==> config.mk <==
export PLATFORM = ihp-sg13g2
export DESIGN_NAME = bus_mux_pipe
export DESIGN_NICKNAME = d
export VERILOG_FILES = /design/src/rtl/bus_mux_pipe_pkg.sv /design/src/rtl/bus_mux_pipe_encoder.sv /design/src/rtl/bus_mux_pipe.sv
export SDC_FILE = /design/constraint.sdc
export NUM_CORES = 1
export LEC_CHECK = 0
export ABC_AREA = 0
export CAP_MARGIN = 20
export CORE_AREA = 18 18 273 276
export DETAILED_ROUTE_END_ITERATION = 7
export DIE_AREA = 0 0 291 294
export DONT_BUFFER_PORTS = 1
export PLACE_DENSITY_LB_ADDON = 0.2
export SLEW_MARGIN = 20
export SYNTH_ARGS = -nofsm -noshare
export SYNTH_HDL_FRONTEND = slang
export SYNTH_SLANG_ARGS = --single-unit
export TNS_END_PERCENT = 20
==> constraint.sdc <==
create_clock -name clock -period 2.3 [get_ports clock]
set_input_delay 0.46 -clock clock [delete_from_list [all_inputs] [get_ports clock]]
set_output_delay 0.46 -clock clock [all_outputs]
set_load 0.01 [all_outputs]
==> src/rtl/bus_mux_pipe_pkg.sv <==
`default_nettype none
// ============================================================================
// Module      : bus_mux_pipe_pkg
// Description : Bus source index constants shared by the bus multiplexer,
//               its encoder and anything that builds src_out_en vectors.
// Revision    : 1.0  initial release
// ============================================================================
package bus_mux_pipe_pkg;

   // General-purpose register file sources
   localparam int SRC_R0  = 0;
   localparam int SRC_R1  = 1;
   localparam int SRC_R2  = 2;
   localparam int SRC_R3  = 3;
   localparam int SRC_R4  = 4;
   localparam int SRC_R5  = 5;
   localparam int SRC_R6  = 6;
   localparam int SRC_R7  = 7;
   localparam int SRC_R8  = 8;
   localparam int SRC_R9  = 9;
   localparam int SRC_R10 = 10;
   localparam int SRC_R11 = 11;
   localparam int SRC_R12 = 12;
   localparam int SRC_R13 = 13;
   localparam int SRC_R14 = 14;
   localparam int SRC_R15 = 15;

   // Special registers
   localparam int SRC_HI     = 16;
   localparam int SRC_LO     = 17;
   localparam int SRC_ZHI    = 18;
   localparam int SRC_ZLO    = 19;
   localparam int SRC_PC     = 20;
   localparam int SRC_MDR    = 21;
   localparam int SRC_INPORT = 22;
   localparam int SRC_CSIGN  = 23;

   localparam int NUM_BUS_SRC = 24;

endpackage : bus_mux_pipe_pkg
`default_nettype wire

==> src/rtl/bus_mux_pipe_encoder.sv <==
`default_nettype none
// ============================================================================
// Module      : onehot_prio_encoder
// Description : Combinational priority encoder for an expected-one-hot vector.
//               Reports the lowest set index, whether any bit is set, and
//               whether more than one bit is set.
// Revision    : 1.0  initial release
// ============================================================================
module onehot_prio_encoder #(
   parameter int N = 24,
   parameter int W = 5
) (
   input  logic [N-1:0] vec,
   output logic [W-1:0] idx,
   output logic         any,
   output logic         multi
);

   // Scan from the top down so the lowest set bit is the last one written
   always_comb begin
      idx = '0;
      for (int i = N - 1; i >= 0; i--) begin
         if (vec[i]) begin
            idx = W'(i);
         end
      end
   end

   assign any   = |vec;
   // Clearing the lowest set bit leaves something only if two or more were set
   assign multi = |(vec & (vec - N'(1)));

endmodule : onehot_prio_encoder
`default_nettype wire

==> src/rtl/bus_mux_pipe.sv <==
`default_nettype none
// ============================================================================
// Module      : bus_mux_pipe
// Description : Registered CPU bus multiplexer driven by one-hot source
//               enables. Lowest enabled source wins; multi-driver cycles set
//               a sticky conflict flag and bump a saturating counter.
// Revision    : 1.0  initial release
// ============================================================================
module bus_mux_pipe
   import bus_mux_pipe_pkg::*;
#(
   parameter int DATA_W       = 32,
   parameter int NUM_SRC      = NUM_BUS_SRC,
   parameter int SEL_W        = 5,
   parameter int CNT_W        = 8,
   parameter bit HOLD_ON_IDLE = 1'b1
) (
   input  logic                      clock,
   input  logic                      clear,
   input  logic [NUM_SRC*DATA_W-1:0] src_data,
   input  logic [NUM_SRC-1:0]        src_out_en,
   input  logic                      conflict_ack,
   output logic [DATA_W-1:0]         bus_out,
   output logic [SEL_W-1:0]          bus_sel,
   output logic                      bus_valid,
   output logic                      conflict,
   output logic [CNT_W-1:0]          conflict_count
);

   logic [SEL_W-1:0]  w_idx;
   logic              w_any;
   logic              w_multi;
   logic [DATA_W-1:0] w_selData;

   logic [DATA_W-1:0] r_busOut;
   logic [SEL_W-1:0]  r_busSel;
   logic              r_busValid;
   logic              r_conflict;
   logic [CNT_W-1:0]  r_conflictCount;

   onehot_prio_encoder #(
      .N (NUM_SRC),
      .W (SEL_W)
   ) u_encoder (
      .vec   (src_out_en),
      .idx   (w_idx),
      .any   (w_any),
      .multi (w_multi)
   );

   // Select the winning source slice; a compare-per-source mux keeps the
   // index from ever reaching past the last real source
   always_comb begin
      w_selData = '0;
      for (int i = 0; i < NUM_SRC; i++) begin
         if (w_idx == SEL_W'(i)) begin
            w_selData = src_data[i*DATA_W +: DATA_W];
         end
      end
   end

   // Bus register: capture the winner, otherwise hold or zero the data
   always_ff @(posedge clock) begin
      if (clear) begin
         r_busOut   <= '0;
         r_busSel   <= '0;
         r_busValid <= 1'b0;
      end else if (w_any) begin
         r_busOut   <= w_selData;
         r_busSel   <= w_idx;
         r_busValid <= 1'b1;
      end else begin
         r_busValid <= 1'b0;
         if (!HOLD_ON_IDLE) begin
            r_busOut <= '0;
         end
      end
   end

   // Sticky conflict flag: a new conflict beats a simultaneous acknowledge
   always_ff @(posedge clock) begin
      if (clear) begin
         r_conflict <= 1'b0;
      end else if (w_multi) begin
         r_conflict <= 1'b1;
      end else if (conflict_ack) begin
         r_conflict <= 1'b0;
      end
   end

   // Conflict cycle counter, saturating at all-ones
   always_ff @(posedge clock) begin
      if (clear) begin
         r_conflictCount <= '0;
      end else if (w_multi && (r_conflictCount != {CNT_W{1'b1}})) begin
         r_conflictCount <= r_conflictCount + CNT_W'(1);
      end
   end

   assign bus_out        = r_busOut;
   assign bus_sel        = r_busSel;
   assign bus_valid      = r_busValid;
   assign conflict       = r_conflict;
   assign conflict_count = r_conflictCount;

endmodule : bus_mux_pipe
`default_nettype wire

==> results of run 1 <==
worst register-to-register path, delay by kind of cell, from the launching register on:
| kind | cells | stage delay [ns] |
|---|---|---|
| simple gates | 5 | 0.75 |
| flops | 1 | 0.27 |
| mux | 1 | 0.14 |
| compound gates | 1 | 0.05 |
cell usage after synthesis, types with 2 or more instances:
| cell | n |
|---|---|
| nand4_1 | 21 |
| nand2_2 | 3 |
| and3_1 | 25 |
| a21oi_1 | 113 |
| a21o_1 | 36 |
| nor4_2 | 8 |
| nand3_1 | 104 |
| or2_1 | 14 |
| buf_8 | 5 |
| inv_1 | 40 |
| nor2b_1 | 11 |
| nand2b_1 | 8 |
| buf_4 | 18 |
| a221oi_1 | 99 |
| and4_1 | 31 |
| nor2_2 | 2 |
| and2_1 | 37 |
| nor3_1 | 18 |
| nand2_1 | 117 |
| mux2_1 | 39 |
| dfrbpq_1 | 47 |
| nor3_2 | 3 |
| a21oi_2 | 3 |
| nor4_1 | 25 |
| or4_1 | 6 |
| o21ai_1 | 90 |
| or3_1 | 6 |
| nor2_1 | 52 |
| buf_2 | 56 |
| buf_1 | 87 |
| a22oi_1 | 207 |
worst paths after layout:
path / to / cells past startpoint / startpoint
worst max-delay path: bus_out[11] / 14 / src_out_en[0]
worst min-delay path: bus_sel[1] / 1 / clear
worst max register to register: conflict_count[3] / 7 / conflict_count[1]
worst min register to register: bus_sel[0] / 2 / bus_sel[0]
routing by layer:
metal   up-vias  GRT usage, %
Metal5        -         0.373
Metal4       38          1.36
Metal1     5670             -
Metal3      875          30.4
Metal2     6863          36.6
timing repair:
item,CTS,global route
endpoints found under the hold margin,0,0
endpoints found under the setup margin,5,21
pin swaps,3,13
gates resized for setup,3,16
hold buffers,0,0
setup buffers,1,4
logic make-up (layout without fill, tap and decap cells):
kind of cell	after synthesis	in the layout	share of synthesized area [%]
simple gates	493	493	30.4
mux	39	39	4.57
other cells	1	49	0.0469
buf+inv	206	412	11.2
compound gates	548	548	38.9
flops	47	47	14.9
power by group through the flow:
stage | combinational, uW | sequential [uW] | clock [uW]
after floorplan | 372 | 1220 | 0
after global placement | 699 | 1260 | 0
after detailed placement | 703 | 1260 | 0
after CTS | 707 | 1250 | 548
after global routing | 772 | 1250 | 578
final | 717 | 1240 | 545
cell type report:
cell class	count	area (um^2)	share of cell area, %
flip-flops and latches	47	2300	12.4
diodes	2	10.9	0.0588
multi-input cells	1080	11500	62.2
clock buffers	9	212	1.15
tie cells	47	341	1.84
clock inverters	1	5.44	0.0294
repair buffers	362	3920	21.2
inverters	40	220	1.19
state kept, by name, indices dropped and copies added, names as in the netlist:
| name | flops |
|---|---|
| bus_sel | 5 |
| conflict_count | 8 |
| conflict | 1 |
| bus_valid | 1 |
| bus_out | 32 |
layout by cell type, fill, tap and decap left out, types with 21 or more instances in the layout:
cell	count
and4_1	31
tiehi	47
dfrbpq_1	47
nor2_1	52
a221oi_1	99
buf_4	35
nand2_1	117
a21oi_1	109
inv_1	40
nand3_1	104
and3_1	25
nand4_1	21
nor4_1	22
o21ai_1	90
a22oi_1	207
mux2_1	39
buf_1	179
buf_8	62
buf_2	95
and2_1	34
a21o_1	36
stage by stage:
step | hold WS (ns) | utilization (%) | setup TNS [ns]
floorplan | 0.303 | - | 0
CTS | 0.311 | 28.1 | -0.0139
detailed placement | 0.339 | 27.8 | -4.32
global route | 0.304 | 28.3 | -0.269
global placement | 0.333 | 27.7 | -3.47
finish | 0.323 | 28.3 | 0
==> results.md, run 1 <==
- Status: complete, no violations
- DP Area: 18200 um^2
- Power Internal: 1750 uW
- Highest Signal Layer: Metal5
- Setup WS post-layout: 0.0414 ns
- Router iterations before antenna repair: 5
- Largest net degree at the start of global routing: 22
- Cell area after synthesis: 15500 um^2
- # rows: 68
- RSZ-0062 raised after global routing: true
- NetSw: 750 uW
- Crit-path cells: or4_1 -> buf_2 -> buf_2 -> a21oi_2 -> buf_1 -> nor3_2 -> buf_8 -> buf_8 -> buf_1 -> a221oi_1 -> buf_1 -> o21ai_1 -> a21oi_1 -> a21oi_1
- Synth Register Bits: 47
- # DRC: 0
- Die height: 294 um
- Chip width: 291 um
- Max-fanout violation count: 0
- Synth warnings: 1
- Initial antenna violation count: 3
- Worst-Margin Slew: 0.466 ns
- CTS root buf: buf_8
- Top post-synthesis cells by area: dfrbpq_1, a22oi_1, a221oi_1
- Yosys top cell area share: 14.9%
- Worst Skew: 0.00460 ns
- Grt ovf: 0
- Post-route total power: 2500 uW
- Hold Fails Final Rpt: 0
- Pwr/cell area: 135 nW/um^2
- Clk sink count: 47
- Worst R2R Setup Slack: 0.97 ns
- Wire length per cell: 73.8 um
- Port Buf Inserts: 0
- CP Buf/Inv Count: 7
- DPL Wire Length: 106000 um
- Place WS: -0.269 ns
- Share of cells above drive strength 1: 14.1%
- Crit end category: flop
- Kind of critical path: in -> reg
- Final slew viol count: 0
- DRT iter0 DRCs: 1335
- Worst Path Arrival: 2.32 ns
- Clk pwr share: 21.8%
- Avg Inst Size Synth: 11.6 um^2
- Core box area: 65400 um^2
- CP Max Fanout: 8
- Seq/Total Area, Yosys: 14.9%
- Cells after DPL: 1571
- DR WL Metal3: 58200 um
- CTS tree: built
- Num CTS Buffers: 9
- Synth Flop Type: dfrbpq_1
- Design area: 18500 um^2
- GRT Total Usage: 17.0%
- Routed wire length: 117000 um
- CP dominant cell by count: buf_1
- ANT nets after route: 0
- Synth Instances: 1334
- Initial core utilization: 23.7%
- Die area: 85600 um^2
- Top Ports: 842
- Synth cell types: 34
- Synth-to-layout area growth: 19.6%
- Vias in the first global route: 12900
- Largest area contributor in the netlist: dfrbpq_1
- CTS clk-pin slew, worst paths: 0.04 ns
- Vias per cell: 8.47
- Max clock buf depth: 2
- Sequential fraction of design power: 49.6%
- Fin cells: 1588
- Setup violators final: 0
- Number of nets in the layout: 2382
- Clock period minus worst slack: 2.26 ns
- H-tree depth: 3
- Biggest cell delay along the critical path: 0.28 ns
- Cell family with most CP delay: buffers and inverters
- Length of routed Metal4 wiring: 8040 um
- Highest Clock Rate: 443 MHz
- HP Class: in -> reg
- CP max-delay cell: a221oi_1
- Final worst-path cycle share: 98.2%
- Max-cap viol count: 0
- DR vias: 13400
- Comb pwr share: 28.6%
- Switching share of power: 30.0%
- Metal2 wire length: 49800 um
- Max IR drop VDD: 2270 uV
- Skew-Pair Late Insertion Delay: 0.19 ns
- Worst Path Required: 2.37 ns
- Final GP Congestion: 0.779
- Global-route wire length before repair: 146000 um
- Startpoint Class: input port
- N_taps: 0
- Rel. slew slack: 81.4%
- Filler Cell Count: 4705
- Leak: 2.98 uW
Note: power is estimated with default switching activity, not from simulation.
==> inputs of run 2 (changes only) <==
--- a/config.mk
+++ b/config.mk
@@ -7,9 +7,9 @@
 export LEC_CHECK = 0
 export ABC_AREA = 0
 export CAP_MARGIN = 20
-export CORE_AREA = 18 18 273 276
+export CORE_AREA = 20 20 268 271
 export DETAILED_ROUTE_END_ITERATION = 7
-export DIE_AREA = 0 0 291 294
+export DIE_AREA = 0 0 288 291
 export DONT_BUFFER_PORTS = 1
 export PLACE_DENSITY_LB_ADDON = 0.2
 export SLEW_MARGIN = 20
==> results.md, run 2 (synthesized netlist as in run 1, its figures left out) <==
- Status: complete, no violations
- Highest Clock Rate: 442 MHz
- Worst r2r src: conflict_count[1]
- DRT iter0 DRCs: 1429
- # diodes: 0
- RSZ-0062 raised after global routing: true
- Wire length per cell: 71.8 um
- Post-route total power: 2540 uW
- Fin util: 31.7%
- Die area: 83800 um^2
- Leak: 2.66 uW
- Max-cap viol count: 0
- Synth-to-layout area growth: 24.5%
- Clock period minus worst slack: 2.26 ns
- # rows: 65
- Pwr/cell area: 132 nW/um^2
- GR Util Metal3: 31.4%
- Metal4 Track Usage GR: 1.77%
- Final hold slack: 0.330 ns
- Filler Cell Count: 4300
- Clk sink count: 47
- Max IR drop VDD: 1610 uV
- Max-fanout violation count: 0
- Largest register FFs: 32
- Worst Setup SP: src_out_en[11]
- Hold Buf Count CTS: 0
- Skew-Pair Late Insertion Delay: 0.18 ns
- DR vias: 13700
- H-tree depth: 3
- CTS tree: built
- HP Class: in -> reg
- Commonest cells after routing, fill and taps aside: a22oi_1, buf_1, nand2_1, a21oi_1, nand3_1
- Final GP Congestion: 0.793
- CTS root buf: buf_8
- Worst setup path end: bus_out[27]
- Global-route wire length before repair: 149000 um
- CP Max Fanout: 8
- Fin cells: 1649
- Num CTS Buffers: 9
- Metal2 Resource Use GR: 38.1%
- Share of cells above drive strength 1: 16.4%
- Worst R2R Setup Slack: 0.98 ns
- Final worst-path cycle share: 98.4%
- Worst Path Arrival: 2.33 ns
- Port Buf Inserts: 0
- Grt ovf: 0
- Final slew viol count: 0
- Most common cell after layout, fill and taps aside: a22oi_1
- GRT Total Usage: 17.7%
- Worst Path Required: 2.37 ns
- Rel. slew slack: 83.5%
- R2r worst-path depth: 7
- Core box area: 60900 um^2
- Chip width: 288 um
- Worst-Margin Slew: 0.413 ns
- Hold Fails Final Rpt: 0
- Vias per cell: 8.28
- Reg2reg end: conflict_count[3]
- Grt peak-use layer: Metal2
- Number of nets in the layout: 2445
- Worst Skew: 0.000722 ns
- Initial core utilization: 25.5%
- Initial antenna violation count: 0
- Startpoint Class: input port
- Max clock buf depth: 2
- Kind of critical path: in -> reg
- Largest net degree at the start of global routing: 22
- Crit end category: flop
- Top Ports: 842
- DR WL Metal3: 58700 um
- Setup violators final: 0
- Die height: 291 um
- Length of routed Metal4 wiring: 9610 um
- Metal2 wire length: 49100 um
- Router iterations before antenna repair: 5
- Cells after DPL: 1625
- # DRC: 0
- N_taps: 0
- ANT nets after route: 0
- Vias in the first global route: 12900
- Routed wire length: 118000 um
- CTS clk-pin slew, worst paths: 0.04 ns
- DPL Wire Length: 107000 um
[run 2: layer usage]
| metal | share of wire (%) | vias up |
|---|---|---|
| Metal3 | 50 | 975 |
| Metal5 | 0.86 | - |
| Metal1 | - | 5790 |
| Metal4 | 8.1 | 52 |
| Metal2 | 41 | 6844 |
[run 2: worst min path at each step]
stage / slack, ns / start / endpoint / cells past startpoint
floorplan: 0.30 / bus_sel[0] / bus_sel[0] / 2
CTS: 0.32 / clear / conflict / 1
global placement: 0.34 / bus_sel[0] / bus_sel[0] / 2
global route: 0.31 / clear / conflict_count[7] / 1
finish: 0.33 / clear / conflict / 1
detailed placement: 0.34 / bus_sel[0] / bus_sel[0] / 2
[run 2: worst max-delay path: stages]
cell and delay, ns:
nor4_2 0.25, buf_2 0.19, nor3_1 0.08, buf_4 0.13, buf_2 0.14, buf_1 0.12
a22oi_1 0.11, inv_1 0.05, a221oi_1 0.13, a22oi_1 0.14, buf_4 0.13, nor4_1 0.21
buf_2 0.14, a21oi_1 0.05
[run 2: stage by stage]
stage	cell area [um^2]	setup slack [ns]	TNS, ns
4_1_cts	19100	-0.0333	-0.0333
3_5_place_dp	18800	-0.265	-3.46
2_1_floorplan	15800	0.273	0
5_1_grt	19300	-0.0389	-0.153
3_3_place_gp	18800	-0.337	-3.70
6_report	19300	0.0359	0
[run 2: cell type report]
type                            count  area, um^2  share of cell area [%]
Clock buffer                        9         212                    1.10
Clock inverter                      1        5.44                  0.0282
Inverter                           40         220                    1.14
Multi-Input combinational cell   1080       11600                    59.9
Sequential cell                    47        2300                    11.9
Tie cell                           47         341                    1.77
Timing Repair Buffer              425        4650                    24.1
[run 2: where the power goes]
group	total (uW)	switching [uW]	internal (uW)
clock	557	264	290
sequential	1250	68.5	1180
combinational	739	430	309
[run 2: what timing repair did]
action                     CTS  global route
pin swaps                    3            14
hold endpoints to repair     0             0
gates resized for setup      6            20
setup endpoints to repair    6            15
setup buffers                0            15
==> inputs of run 3 (changes only) <==
--- a/config.mk
+++ b/config.mk
@@ -5,11 +5,11 @@
 export SDC_FILE = /design/constraint.sdc
 export NUM_CORES = 1
 export LEC_CHECK = 0
-export ABC_AREA = 0
+export ABC_AREA = 1
 export CAP_MARGIN = 20
-export CORE_AREA = 20 20 268 271
+export CORE_AREA = 20 20 266 269
 export DETAILED_ROUTE_END_ITERATION = 7
-export DIE_AREA = 0 0 288 291
+export DIE_AREA = 0 0 286 289
 export DONT_BUFFER_PORTS = 1
 export PLACE_DENSITY_LB_ADDON = 0.2
 export SLEW_MARGIN = 20
==> results.md, run 3 <==
- FF+latch area: 2300 um^2
- Chip width: 286 um
- Worst Skew: 0.00335 ns
- Vias in the first global route: 16000
- Rel. slew slack: 87.5%
- Max-fanout violation count: 0
- Die height: 289 um
- Design area: 25300 um^2
- Hold Buf Count CTS: 0
- GR Util Metal3: 29.4%
- Synth Instances: 2147
- Biggest cell delay along the critical path: 0.15 ns
- Initial core utilization: 34.0%
- Commonest cells after routing, fill and taps aside: nand2_1, nand3_1, buf_1, inv_1, nor2_1
- Top post-synthesis cells by area: nand3_1, nand2_1, dfrbpq_1
- Clk sink count: 47
- Wire length per cell: 43.5 um
- Crit-path cells: inv_1 -> buf_1 -> nand2_1 -> o21ai_1 -> a21oi_1 -> nand2b_1 -> a21oi_1 -> o21ai_1 -> a21oi_2 -> buf_8 -> buf_1 -> nand4_1 -> buf_8 -> buf_8 -> nor3_1 -> nor2_1 -> nand2_1 -> nor2_2 -> buf_2 -> nand3_1 -> buf_4 -> nor2_2 -> nor2_2
- Share of cells above drive strength 1: 23.7%
- Routed wire length: 110000 um
- H-tree depth: 3
- Top cells by count, synth: nand2_1, nand3_1, nor2_1
- CP max-delay cell: nand4_1
- RSZ-0062 raised after global routing: true
- Leak: 2.30 uW
- GRT Total Usage: 16.8%
- Cell family with most CP delay: simple AND/OR/NAND/NOR gates
- Status: complete, but fails checks
- # DRC: 0
- Max clock buf depth: 2
- Count leader, synth: nand2_1
- Pwr/cell area: 100 nW/um^2
- Vias per cell: 6.45
- Final slew viol count: 0
- Final worst-path cycle share: 104%
- Port Buf Inserts: 0
- Max IR drop VDD: 2190 uV
- Router iterations before antenna repair: 5
- Number of nets in the layout: 3319
- Synth cell types: 31
- Hold Fails Final Rpt: 0
- Largest area contributor in the netlist: nand3_1
- ANT nets after route: 0
- CTS clk-pin slew, worst paths: 0.03 ns
- DRT iter0 DRCs: 1376
- Max-cap viol count: 0
- Synth Flop Type: dfrbpq_1
- Grt ovf: 0
- Num CTS Buffers: 9
- Final GP Congestion: 0.675
- Area of the multi-input gates: 15400 um^2
- Largest register FFs: 32
- HP Class: in -> reg
- CP Max Fanout: 7
- Largest net degree at the start of global routing: 17
- Setup violators final: 32
- Die area: 82700 um^2
- # diodes: 0
- Startpoint Class: input port
- Top Ports: 842
- CP Buf/Inv Count: 8
- N_taps: 0
- Setup TNS: -2.39 ns
- DPL Wire Length: 100000 um
- Worst Path Required: 2.37 ns
- Clock period minus worst slack: 2.40 ns
- Worst R2R Setup Slack: 1.02 ns
- Synth Register Bits: 47
- CTS tree: built
- Yosys top cell area share: 15.4%
- Synth-to-layout area growth: 23.4%
- Metal2 Resource Use GR: 37.1%
- Failing checks: negative setup slack
- Skew-Pair Late Insertion Delay: 0.18 ns
- Grt peak-use layer: Metal2
- Worst Path Arrival: 2.47 ns
- Seq/Total Area, Yosys: 11.2%
- # rows: 65
- Initial antenna violation count: 1
- Metal4 Track Usage GR: 1.26%
- DP Area: 24300 um^2
- Final hold slack: 0.331 ns
- Global-route wire length before repair: 146000 um
- Avg Inst Size Synth: 9.55 um^2
- DR vias: 16300
- CTS root buf: buf_8
- Filler Cell Count: 4180
- Setup WS post-layout: -0.103 ns
- Highest Clock Rate: 416 MHz
- Worst-Margin Slew: 0.314 ns
- Most common cell after layout, fill and taps aside: nand2_1
- Kind of critical path: in -> reg
- Core box area: 60400 um^2
- Synth warnings: 1
- Crit end category: flop
- Cell area after synthesis: 20500 um^2
-- run 3: changes by cell type after synthesis, moves of 98 or more --
| cell | previous run | this run |
|---|---|---|
| a221oi_1 | 99 | 1 |
| a22oi_1 | 207 | 4 |
| inv_1 | 40 | 212 |
| nand2_1 | 117 | 404 |
| nand2_2 | 3 | 132 |
| nand3_1 | 104 | 349 |
| nand4_1 | 21 | 130 |
| nor2_1 | 52 | 250 |
| nor3_1 | 18 | 179 |
-- run 3: final cells by class --
cell class | count | share of cell area [%]
timing repair buffer | 499 | 23.2
clock inverter | 1 | 0.0215
multi-input combinational | 1703 | 60.7
sequential | 47 | 9.10
inverter | 217 | 4.77
clock buffer | 9 | 0.839
tie | 47 | 1.35
-- run 3: per-stage QoR --
stage	setup WS, ns	utilization [%]	power [uW]	std cells
floorplan	0.0635	-	1660	2193
global placement	-0.499	40.2	1970	2499
detailed placement	-0.504	40.2	1970	2501
CTS	-0.0967	41.5	2530	2520
global route	-0.264	41.9	2650	2523
finish	-0.103	41.9	2540	2523
-- run 3: path summary, 6_finish.rpt --
kind                                        start           endpoint  cells after the start
worst max register to register  conflict_count[4]  conflict_count[3]                     10
worst min register to register           conflict           conflict                      2
worst max-delay path               src_out_en[20]        bus_out[11]                     23
worst min-delay path                        clear         bus_sel[2]                      1
-- run 3: logic make-up (layout without fill, tap and decap cells) --
family	Yosys count	in the layout	share of synthesized area (%)
other	1	47	0.0354
flip-flops	47	47	11.2
AO/OA/AOI/OAI	66	66	3.03
buffers and inverters	396	726	15.8
AND/OR/NAND/NOR	1637	1637	69.9
-- run 3: metal layers --
layer	routed length (um)	share of wire, %
Metal3	53200	48
Metal4	8090	7.4
Metal2	47900	44
Metal5	583	0.53
-- run 3: timing repair --
item	4_1_cts	5_1_grt
setup buffers	14	3
gates resized for setup	105	42
pin swaps	29	22
cloned	0	0
endpoints found under the setup margin	32	32
-- run 3: power breakdown --
group	total (uW)	switching, uW	internal [uW]
sequential	1240	68.8	1170
clock	532	241	290
combinational	763	441	321
total	2540	751	1780
